[src/rtl/dl_updown_counter.sv]
// dl_updown_counter: up/down counter with runtime limit, wrap/saturate mode, enable prescaler and registered ovf pulse
module dl_updown_counter #(
  parameter int NUM_BITS  = 8,
  parameter int RESET_VAL = 0,
  parameter bit SATURATE  = 1'b0,
  parameter int PRESCALE  = 1
) (
  input  logic                clk,
  input  logic                rst_n,
  input  logic                en,
  input  logic                up,
  input  logic                clr,
  input  logic                load,
  input  logic [NUM_BITS-1:0] load_val,
  input  logic [NUM_BITS-1:0] max_val,
  output logic [NUM_BITS-1:0] q,
  output logic                ovf,
  output logic                at_max,
  output logic                at_zero
);
  localparam int PW = PRESCALE > 1 ? $clog2(PRESCALE) : 1;
  localparam logic [NUM_BITS-1:0] RV = NUM_BITS'(RESET_VAL);
  localparam logic [PW-1:0] PS_LAST = PW'(PRESCALE - 1);
  logic [PW-1:0] ps, ps_nxt;
  logic [NUM_BITS-1:0] q_step, q_nxt;
  logic fire, above, bnd, ovf_nxt;
  assign at_max = q == max_val, at_zero = q == '0;
  // A count left above a lowered max_val snaps to max_val without signalling a boundary
  always_comb begin
    fire = en && ps == PS_LAST;
    above = q > max_val;
    bnd = !above && (up ? at_max : at_zero);
    q_step = above ? max_val : bnd ? (SATURATE ? q : (up ? '0 : max_val)) : (up ? q + NUM_BITS'(1) : q - NUM_BITS'(1));
    q_nxt = clr ? RV : load ? (load_val > max_val ? max_val : load_val) : fire ? q_step : q;
    ps_nxt = (clr || load || fire) ? '0 : en ? ps + PW'(1) : ps;
    ovf_nxt = !clr && !load && fire && bnd;
  end
  always_ff @(posedge clk) begin
    if (!rst_n) begin
      q <= RV;
      ps <= '0;
      ovf <= 1'b0;
    end else begin
      q <= q_nxt;
      ps <= ps_nxt;
      ovf <= ovf_nxt;
    end
  end
endmodule

[config.mk]
export PLATFORM = ihp-sg13g2
export DESIGN_NAME = dl_updown_counter
export DESIGN_NICKNAME = d
export VERILOG_FILES = /design/src/rtl/dl_updown_counter.sv
export SDC_FILE = /design/constraint.sdc
export NUM_CORES = 1
export LEC_CHECK = 0
export BUFFER_PORTS_ARGS = -buffer_cell sg13g2_buf_4
export CORE_AREA = 18 18 90 93
export DETAILED_ROUTE_END_ITERATION = 10
export DIE_AREA = 0 0 108 111
export PLACE_DENSITY = 0.72
export RECOVER_POWER = 100
export SYNTH_ARGS = -nofsm -noshare
export SYNTH_HDL_FRONTEND = slang
export SYNTH_SLANG_ARGS = --single-unit
[constraint.sdc]
create_clock -name clk -period 1.8 [get_ports clk]
set_clock_uncertainty 0.1 [all_clocks]
set_input_delay 0.18 -clock clk [delete_from_list [all_inputs] [get_ports clk]]
set_output_delay 0.18 -clock clk [all_outputs]
set_load 0.005 [all_outputs]
==> results of run 1 <==
-- cell type report --
cell class,count,area [um2],share of cell area [%]
clock buffers,3,43.5,1.44
inverters,10,54.4,1.80
multi-input cells,170,1780,58.9
flip-flops and latches,10,490,16.2
tie cells,10,72.6,2.40
repair buffers,48,581,19.2
-- power groups by stage --
stage                     sequential, W  clock [W]  combinational, W
after floorplan                0.000328          0          0.000176
after global placement         0.000331          0          0.000259
after detailed placement       0.000331          0          0.000258
after CTS                      0.000327   0.000126          0.000259
after global routing           0.000328   0.000135          0.000285
final                          0.000327   0.000122          0.000260
-- metal layers --
layer	GRT usage, %	part of all wire, %	vias to the layer above
Metal1	-	-	814
Metal2	17.3	49	747
Metal3	11.7	47	52
Metal4	0.409	4.2	0
Metal5	0	0	-
-- cell usage in the layout (no fill, tap or decap), drive strengths merged, types with 5 or more instances in the layout --
| cell | n |
|---|---|
| nand3 | 12 |
| dfrbpq | 10 |
| nor2b | 16 |
| o21ai | 13 |
| tiehi | 10 |
| nor3 | 5 |
| nor2 | 11 |
| nand2 | 14 |
| xnor2 | 12 |
| inv | 10 |
| nand4 | 7 |
| buf | 40 |
| a221oi | 11 |
| a21oi | 14 |
| dlygate4sd2 | 11 |
| nor4 | 8 |
| nand2b | 22 |
-- cell usage after synthesis, types with 4 or more instances --
cell type  number  area [um2]
nor4_1          6        65.3
a21oi_1        12         109
nand4_1         7        76.2
nand2_1        13        94.3
nor2_1         11        79.8
a22oi_1         4        43.4
nor2b_1        14         127
o21ai_1        13         118
nand3_1        12         109
or3_1           4        50.8
inv_1          10        54.4
xnor2_1        12         174
dfrbpq_1       10         490
buf_8           5         118
a221oi_1       11         160
nand2b_1       22         200
-- through the flow --
| stage | cells | hold WS [ns] | worst slack [ns] |
|---|---|---|---|
| 2_1_floorplan | 209 | 0.141 | 0.420 |
| 3_3_place_gp | 246 | 0.192 | 0.152 |
| 3_5_place_dp | 246 | 0.193 | 0.162 |
| 4_1_cts | 249 | 0.0374 | 0.153 |
| 5_1_grt | 251 | 0.0367 | 0.0294 |
| 6_report | 251 | 0.0418 | 0.156 |
-- flip-flops by register name, summed over array words and instances, names as in the netlist --
signal / cells
ovf: 1
ps: 1
q: 8
-- worst min path at each step --
stage,start,end,slack [ns],cells after the start
after global placement,ps,ps,0.19,2
after CTS,en,ps,0.04,2
after detailed placement,ps,ps,0.19,2
after floorplan,en,ps,0.14,1
after global routing,en,ps,0.04,2
final,en,ps,0.04,2
-- cell families (layout without fill, tap and decap cells) --
group | after synthesis | in the layout | synth area share [%]
AOI/OAI and AO/OA | 45 | 45 | 19.9
other | 1 | 10 | 0.290
xor gates and xnor gates | 15 | 15 | 8.69
buffers and inverters | 19 | 61 | 8.76
DFF | 10 | 10 | 19.6
and+or+nand+nor | 109 | 109 | 42.1
muxes | 1 | 1 | 0.724
==> results.sh, run 1 <==
export IMPL_ys_seq_elements=10
export IMPL_cpMostUsedCell="buf_1"
export IMPL_startpoint_type="flop"
export IMPL_seq_power_share_pct=46.1
export IMPL_drive_gt1_share_pct=12.7
export IMPL_slowest_delay_ns=0.25
export IMPL_crit_required_ns=1.76
export IMPL_net_switching_power_w=0.000204
export IMPL_combPwrFrac_pct=36.7
export IMPL_via_count=1613
export IMPL_cts_buffers=3
export IMPL_fin_area_um2=3020
export IMPL_cts_max_level=1
export IMPL_remaining_drc_errors=0
export IMPL_relSlewSlack_pct=87.4
export IMPL_finalHoldViolations=0
export IMPL_hp_class="in2reg"
export IMPL_total_power_w=0.000709
export IMPL_cts_resized=0
export IMPL_synthesis_area_um2=2510
export IMPL_cts_tree="built"
export IMPL_routed_wl_um=6080
export IMPL_r2r_start="q[0]"
export IMPL_nets=275
export IMPL_synth_distinct_cells=34
export IMPL_vdd_drop_max_mv=2.99
export IMPL_cpMaxStageDelayCell="dfrbpq_1"
export IMPL_dpl_cell_area_um2=2970
export IMPL_metal4_wirelength_um=253
export IMPL_finalSetupTns_ns=0
export IMPL_ys_flop_type="dfrbpq_1"
export IMPL_sw_frac_of_total_pct=28.8
export IMPL_well_tap_count=0
export IMPL_grt_max_degree=9
export IMPL_syn_inst=200
export IMPL_wl_metal3_um=2850
export IMPL_tightestPinTransition_ns=0.315
export IMPL_grt_pass1_vias=1638
export IMPL_area_delta_synth_final_pct=20.5
export IMPL_maxCapViolCount=0
export IMPL_place_gp_congestion=0.488
export IMPL_clockPowerShare_pct=17.2
export IMPL_port_buffers=32
export IMPL_rows=19
export IMPL_dieHeight_um=111
export IMPL_path_cells="buf_1, or4_1, nor4_2, nor4_1, nor2_1, a22oi_1, buf_1, nor3_1, or3_1"
export IMPL_seq_area_frac_synth_pct=19.6
export IMPL_grt_overflow=0
export IMPL_fin_crit_sh_pct=91.3
export IMPL_cts_root_buf="buf_4"
export IMPL_leakage_nw=140
export IMPL_r2r_setup_slack_ns=0.16
export IMPL_drv_fanout=0
export IMPL_min_period_ns=1.64
export IMPL_r2r_cells=9
export IMPL_path_class="reg2reg"
export IMPL_viasPerCell=6.43
export IMPL_p_int_w=0.000504
export IMPL_antenna_found_initial=0
export IMPL_crit_path_end_kind="flop"
export IMPL_nFillCells=321
export IMPL_cp_arrival_ns=1.60
export IMPL_wl_per_cell_um=24.2
export IMPL_dr_pass1_iters=4
export IMPL_dp_hpwl_um=4960
export IMPL_outcome="complete, no violations"
export IMPL_core_area_um2=5140
export IMPL_cts_setup_buffers=0
export IMPL_clk_latency_ns=0.18
export IMPL_insertedDiodeCount=0
export IMPL_antenna_left=0
export IMPL_die_w_um=108
export IMPL_drt_iter0_drc=123
export IMPL_grt_setup_unrepaired="false"
export IMPL_cts_sinks=10
export IMPL_cp_num_buf_inv=2
export IMPL_worstPathMaxFanout=8
export IMPL_rr_endpoint="q[1]"
export IMPL_final_core_util_pct=58.8
export IMPL_setup_viol=0
export IMPL_power_per_cell_area_nw_per_um2=235
export IMPL_pin_count=33
export IMPL_crit_family="simple AND/OR/NAND/NOR gates"
export IMPL_cp_num_cells=9
export IMPL_clock_path_buffers=2
export IMPL_die_area_um2=12000
export IMPL_clk_pin_slew_ns=0.05
export IMPL_critPathLaunch="q[0]"
export IMPL_initial_core_util_pct=48.8
export IMPL_grt_first_pass_wirelength_um=9650
export IMPL_worstSetupEndpoint="q[1]"
export IMPL_grt_usage_pct=7.12
export IMPL_slew_violations=0
export IMPL_syn_avg_cell_area_um2=12.5
export IMPL_max_freq_ghz=0.608
export IMPL_ys_warn_count=1
export IMPL_drt_metal2_wl_um=2970
export IMPL_hold_buffers=0
Power figures use the tool's default switching activity.
==> run 2: changes to the inputs <==
--- a/config.mk
+++ b/config.mk
@@ -10,7 +10,7 @@
 export DETAILED_ROUTE_END_ITERATION = 10
 export DIE_AREA = 0 0 108 111
 export PLACE_DENSITY = 0.72
-export RECOVER_POWER = 100
+export RECOVER_POWER = 25
 export SYNTH_ARGS = -nofsm -noshare
 export SYNTH_HDL_FRONTEND = slang
 export SYNTH_SLANG_ARGS = --single-unit
==> run 2 against run 1 <==
Die area is the same. Register-to-register slack barely moved. First-iteration DRC count grew 11%. Flip-flop and latch count unchanged. Critical endpoint unchanged.
==> results.sh, run 2 (same netlist as run 1, synthesis figures left out) <==
export IMPL_outcome="complete, no violations"
export IMPL_viasPerCell=6.39
export IMPL_maxCapViolCount=0
export IMPL_total_power_w=0.000711
export IMPL_r2r_setup_slack_ns=0.16
export IMPL_grt_first_pass_wirelength_um=9650
export IMPL_tightestPinTransition_ns=0.301
export IMPL_finalSetupTns_ns=0
export IMPL_largest_reg_flops=8
export IMPL_top_register="q"
export IMPL_stdcell_count=251
export IMPL_cts_buffers=3
export IMPL_layout_commonest_cell="buf_4"
export IMPL_drt_metal2_wl_um=2830
export IMPL_vdd_drop_max_mv=2.99
export IMPL_setup_viol=0
export IMPL_crit_required_ns=1.76
export IMPL_clk_latency_ns=0.18
export IMPL_path_cells="buf_1, or4_1, nor4_2, nor4_1, nor2_1, a22oi_1, buf_1, nor3_1, or3_1"
export IMPL_dp_hpwl_um=4960
export IMPL_net_switching_power_w=0.000204
export IMPL_leakage_nw=141
export IMPL_grt_pass1_vias=1638
export IMPL_cts_max_level=1
export IMPL_die_w_um=108
export IMPL_drive_gt1_share_pct=16.3
export IMPL_min_period_ns=1.64
export IMPL_startpoint_type="flop"
export IMPL_nFillCells=319
export IMPL_relSlewSlack_pct=88.0
export IMPL_antenna_left=0
export IMPL_fin_ws_ns=0.164
export IMPL_routed_wl_um=6030
export IMPL_die_area_um2=12000
export IMPL_rr_endpoint="q[1]"
export IMPL_metal4_wirelength_um=383
export IMPL_drv_fanout=0
export IMPL_hold_buffers=0
export IMPL_hold_depth=2
export IMPL_finalHoldViolations=0
export IMPL_slew_violations=0
export IMPL_grt_overflow=0
export IMPL_core_area_um2=5140
export IMPL_insertedDiodeCount=0
export IMPL_dp_slack_ns=0.162
export IMPL_max_freq_ghz=0.611
export IMPL_cp_arrival_ns=1.60
export IMPL_drt_iter0_drc=136
export IMPL_wl_per_cell_um=24.0
export IMPL_pin_count=33
export IMPL_grt_setup_unrepaired="false"
export IMPL_antenna_found_initial=0
export IMPL_final_cell_mix="buf_4, nand2b_1, buf_1"
export IMPL_dieHeight_um=111
export IMPL_area_delta_synth_final_pct=20.9
export IMPL_grt_usage_pct=7.12
export IMPL_path_class="reg2reg"
export IMPL_clock_path_buffers=2
export IMPL_hp_class="in2reg"
export IMPL_p_int_w=0.000507
export IMPL_grt_max_degree=9
export IMPL_cts_root_buf="buf_4"
export IMPL_cts_resized=0
export IMPL_initial_core_util_pct=48.8
export IMPL_remaining_drc_errors=0
export IMPL_sw_frac_of_total_pct=28.7
export IMPL_cpMaxStageDelayCell="dfrbpq_1"
export IMPL_slowest_delay_ns=0.25
export IMPL_port_buffers=32
export IMPL_hold_end="ps"
export IMPL_clockPowerShare_pct=17.1
export IMPL_worstPathMaxFanout=8
export IMPL_rows=19
export IMPL_combPwrFrac_pct=37.0
export IMPL_seq_power_share_pct=46.0
export IMPL_wl_metal3_um=2800
export IMPL_via_count=1603
export IMPL_r2r_start="q[0]"
export IMPL_fin_crit_sh_pct=90.9
export IMPL_cts_sinks=10
export IMPL_place_gp_congestion=0.488
export IMPL_nets=275
export IMPL_dp_cells=246
export IMPL_r2r_cells=9
export IMPL_power_per_cell_area_nw_per_um2=235
export IMPL_crit_path_end_kind="flop"
export IMPL_min_from="en"
export IMPL_dr_pass1_iters=4
export IMPL_cpMostUsedCell="buf_1"
export IMPL_cts_tree="built"
export IMPL_well_tap_count=0
export IMPL_clk_pin_slew_ns=0.05
export IMPL_largestRegisters="q: 8 flops, ovf: 1 flops, ps: 1 flops"
run 2: changes by cell type in the layout (fill, tap and decap cells not counted):
cell,delta
nand2_1,-1
nor3_2,+1
nand2_2,+1
nor3_1,-1
buf_4,+7
dlygate4sd2_1,-7
run 2: through the flow:
step / utilization (%) / hold slack, ns / instance area, um2
6_report: 59.0 / 0.0423 / 3030
3_5_place_dp: 57.9 / 0.193 / 2970
4_1_cts: 58.7 / 0.0374 / 3020
2_1_floorplan: - / 0.141 / 2570
3_3_place_gp: 57.9 / 0.192 / 2970
5_1_grt: 59.0 / 0.0367 / 3030
run 2: power groups by stage:
stage          combinational [W]  sequential [W]  clock (W)
3_3_place_gp            0.000259        0.000331          0
5_1_grt                 0.000288        0.000329   0.000135
4_1_cts                 0.000259        0.000327   0.000126
6_report                0.000263        0.000327   0.000121
3_5_place_dp            0.000258        0.000331          0
2_1_floorplan           0.000176        0.000328          0
run 2: worst max-delay path, delay by kind of cell (launching register included):
kind / cells / cell delay, ns
DFF: 1 / 0.25
buffers and inverters: 2 / 0.23
AOI/OAI and AO/OA: 1 / 0.12
and+or+nand+nor: 6 / 0.82
run 2: routing by layer:
layer   vias to the layer above  share of wire, %  global-route usage (%)
Metal5                        -              0.25                       0
Metal2                      718                47                    17.3
Metal4                        3               6.3                   0.409
Metal1                      814                 -                       -
Metal3                       68                46                    11.7
run 2: what timing repair did:
action / CTS / global route
setup buffers: 0 / 2
hold endpoints to repair: 0 / 0
setup endpoints to repair: 0 / 2
run 2: final cells by class:
type	count	area (um2)	share of cell area, %
clock buffers	3	43.5	1.44
flip-flops and latches	10	490	16.2
repair buffers	48	581	19.2
inverters	10	54.4	1.80
multi-input cells	170	1790	59.0
tie cells	10	72.6	2.40
run 2: worst max-delay path by stage:
stage | startpoint | end | depth (start not counted)
final | q[0] | q[1] | 9
after global routing | q[0] | q[1] | 9
after CTS | q[3] | q[1] | 8
after detailed placement | q[2] | q[0] | 8
after global placement | q[2] | q[0] | 8
after floorplan | q[2] | q[6] | 7
==> run 3: changes to the inputs <==
--- a/config.mk
+++ b/config.mk
@@ -5,11 +5,13 @@
 export SDC_FILE = /design/constraint.sdc
 export NUM_CORES = 1
 export LEC_CHECK = 0
+export ABC_AREA = 1
 export BUFFER_PORTS_ARGS = -buffer_cell sg13g2_buf_4
-export CORE_AREA = 18 18 90 93
+export CAP_MARGIN = 20
+export CORE_AREA = 18 18 93 96
 export DETAILED_ROUTE_END_ITERATION = 10
-export DIE_AREA = 0 0 108 111
-export PLACE_DENSITY = 0.72
+export DIE_AREA = 0 0 111 114
+export PLACE_DENSITY = 0.71
 export RECOVER_POWER = 25
 export SYNTH_ARGS = -nofsm -noshare
 export SYNTH_HDL_FRONTEND = slang
==> run 3 against run 2 <==
Die area increased by 5.6%. Count of clock-buffer cells in the layout stayed put. Critical path type unchanged. Synthesized cell count rose by 28%. Register-to-register slack gained 0.03 ns. Largest cell class unchanged. Final cell count up 20%. Largest power group unchanged. Area after synthesis up 8.1%. Critical path depth grew 2. Combinational power grew 11%. Flip-flop and latch count did not move.
==> results.sh, run 3 <==
export IMPL_worstPathMaxFanout=8
export IMPL_top_register="q"
export IMPL_min_period_ns=1.60
export IMPL_max_freq_ghz=0.623
export IMPL_die_area_um2=12700
export IMPL_ys_flop_type="dfrbpq_1"
export IMPL_finalHoldViolations=0
export IMPL_dieHeight_um=114
export IMPL_synthTopCellsByArea="dfrbpq_1, nand2_1, nand2_2"
export IMPL_seq_area_frac_synth_pct=18.1
export IMPL_dpl_cell_area_um2=3200
export IMPL_slew_violations=0
export IMPL_leakage_nw=158
export IMPL_synthesis_area_um2=2710
export IMPL_yosys_area_top_type_share_pct=18.1
export IMPL_cts_sinks=10
export IMPL_vdd_drop_max_mv=4.77
export IMPL_grt_setup_unrepaired="false"
export IMPL_finalSetupTns_ns=0
export IMPL_syn_avg_cell_area_um2=10.6
export IMPL_cp_arrival_ns=1.55
export IMPL_core_area_um2=5620
export IMPL_cts_tree="built"
export IMPL_regArea_um2=490
export IMPL_place_gp_congestion=0.489
export IMPL_synth_common_cells="nand2_1, nand2_2, nor2_1, inv_1, a21oi_1"
export IMPL_sw_frac_of_total_pct=31.9
export IMPL_r2r_cells=11
export IMPL_clockPowerShare_pct=15.5
export IMPL_setup_viol=0
export IMPL_syn_inst=255
export IMPL_seq_power_share_pct=44.9
export IMPL_antenna_found_initial=0
export IMPL_path_class="reg2reg"
export IMPL_crit_required_ns=1.74
export IMPL_ys_warn_count=1
export IMPL_dr_pass1_iters=4
export IMPL_remaining_drc_errors=0
export IMPL_timing_hold_ws_ns=0.0500
export IMPL_cts_root_buf="buf_4"
export IMPL_grt_first_pass_wirelength_um=9580
export IMPL_nFillCells=370
export IMPL_fin_area_um2=3250
export IMPL_synth_top_cell_by_area="dfrbpq_1"
export IMPL_startpoint_type="flop"
export IMPL_clk_latency_ns=0.17
export IMPL_layout_commonest_cell="nand2_1"
export IMPL_via_count=1600
export IMPL_area_delta_synth_final_pct=19.9
export IMPL_fin_crit_sh_pct=89.2
export IMPL_wl_per_cell_um=19.0
export IMPL_nets=326
export IMPL_hp_class="in2reg"
export IMPL_grt_usage_pct=6.70
export IMPL_yosysMostFrequentCell="nand2_1"
export IMPL_r2r_start="q[5]"
export IMPL_synth_distinct_cells=27
export IMPL_cts_setup_buffers=0
export IMPL_hold_buffers=0
export IMPL_power_per_cell_area_nw_per_um2=226
export IMPL_grt_max_degree=9
export IMPL_dp_hpwl_um=4880
export IMPL_grt_pass1_vias=1678
export IMPL_grt_overflow=0
export IMPL_drt_iter0_drc=65
export IMPL_port_buffers=32
export IMPL_insertedDiodeCount=0
export IMPL_largest_reg_flops=8
export IMPL_initial_core_util_pct=48.2
export IMPL_pin_count=33
export IMPL_multiInputGateArea_um2=1900
export IMPL_largestRegisters="q: 8 flops, ovf: 1 flops, ps: 1 flops"
export IMPL_crit_path_end_kind="flop"
export IMPL_cts_resized=0
export IMPL_hold_depth=2
export IMPL_drv_fanout=0
export IMPL_ys_seq_elements=10
export IMPL_drive_gt1_share_pct=28.1
export IMPL_p_int_w=0.000499
export IMPL_viasPerCell=5.30
export IMPL_final_core_util_pct=57.7
export IMPL_tightestPinTransition_ns=0.298
export IMPL_clock_path_buffers=2
export IMPL_min_from="en"
export IMPL_final_cell_mix="nand2_1, buf_4, nand2_2"
export IMPL_hold_end="ps"
export IMPL_cts_buffers=3
export IMPL_rows=20
export IMPL_rr_endpoint="q[7]"
export IMPL_well_tap_count=0
export IMPL_die_w_um=111
export IMPL_outcome="complete, no violations"
export IMPL_cts_max_level=1
export IMPL_relSlewSlack_pct=88.1
export IMPL_net_switching_power_w=0.000234
export IMPL_total_power_w=0.000733
export IMPL_clk_pin_slew_ns=0.05
export IMPL_antenna_left=0
export IMPL_routed_wl_um=5730
export IMPL_r2r_setup_slack_ns=0.20
export IMPL_maxCapViolCount=0
export IMPL_combPwrFrac_pct=39.7
-- run 3: cell count changes after synthesis, moves of 5 or more --
cell,delta
nor2_1,+15
nand3_1,-5
a21oi_1,+7
inv_1,+14
a221oi_1,-11
nor2_2,+6
nand2_2,+27
nand4_1,-6
nor2b_1,-8
nand2b_1,-21
inv_2,+10
nand2_1,+48
-- run 3: cell type report --
type	instances	area share, %
repair buffers	38	15.6
multi-input cells	204	58.4
flip-flops and latches	10	15.1
clock buffers	3	1.34
tie cells	10	2.23
inverters	37	7.26
-- run 3: per-layer routing --
metal	track usage, %	vias up	routed length [um]
Metal5	0	-	0
Metal4	0.712	0	295
Metal3	10.0	41	2430
Metal2	17.3	668	3010
Metal1	-	891	-
-- run 3: kinds of logic after synthesis --
group | Yosys count | synth area share, %
AO/OA/AOI/OAI | 43 | 15.7
AND/OR/NAND/NOR | 146 | 46.4
XOR/XNOR | 15 | 8.04
buffers and inverters | 40 | 11.6
other | 1 | 0.268
flip-flops | 10 | 18.1
-- run 3: power groups by stage --
stage	Clock (W)	Combinational [W]	Sequential, W
global placement	0	0.000289	0.000333
CTS	0.000115	0.000292	0.000329
global route	0.000125	0.000326	0.000331
detailed placement	0	0.000291	0.000333
floorplan	0	0.000208	0.000328
finish	0.000113	0.000291	0.000329
-- run 3: critical path, stage by stage, from the launching register on --
cell,delay (ns)
dfrbpq_1,0.30
nor2_1,0.12
nor2_2,0.08
nand2_2,0.06
nor2_2,0.07
nand3_1,0.17
nand2_2,0.10
and2_1,0.22
nand2_2,0.09
nand2_2,0.04
nand2_2,0.05
a21oi_2,0.06
-- run 3: how the worst max path moves through the flow --
stage / end / slack [ns] / cells past startpoint / startpoint
2_1_floorplan: q[5] / 0.50 / 13 / q[5]
3_3_place_gp: q[3] / 0.25 / 11 / q[5]
3_5_place_dp: q[2] / 0.22 / 11 / q[5]
5_1_grt: q[4] / 0.01 / 13 / q[5]
6_report: q[7] / 0.20 / 11 / q[5]
4_1_cts: q[7] / 0.20 / 11 / q[5]
-- run 3: stage by stage --
| stage | setup slack (ns) | std cells |
|---|---|---|
| 2_1_floorplan | 0.499 | 264 |
| 3_3_place_gp | 0.255 | 299 |
| 3_5_place_dp | 0.223 | 299 |
| 4_1_cts | 0.199 | 302 |
| 5_1_grt | 0.0126 | 302 |
| 6_report | 0.195 | 302 |
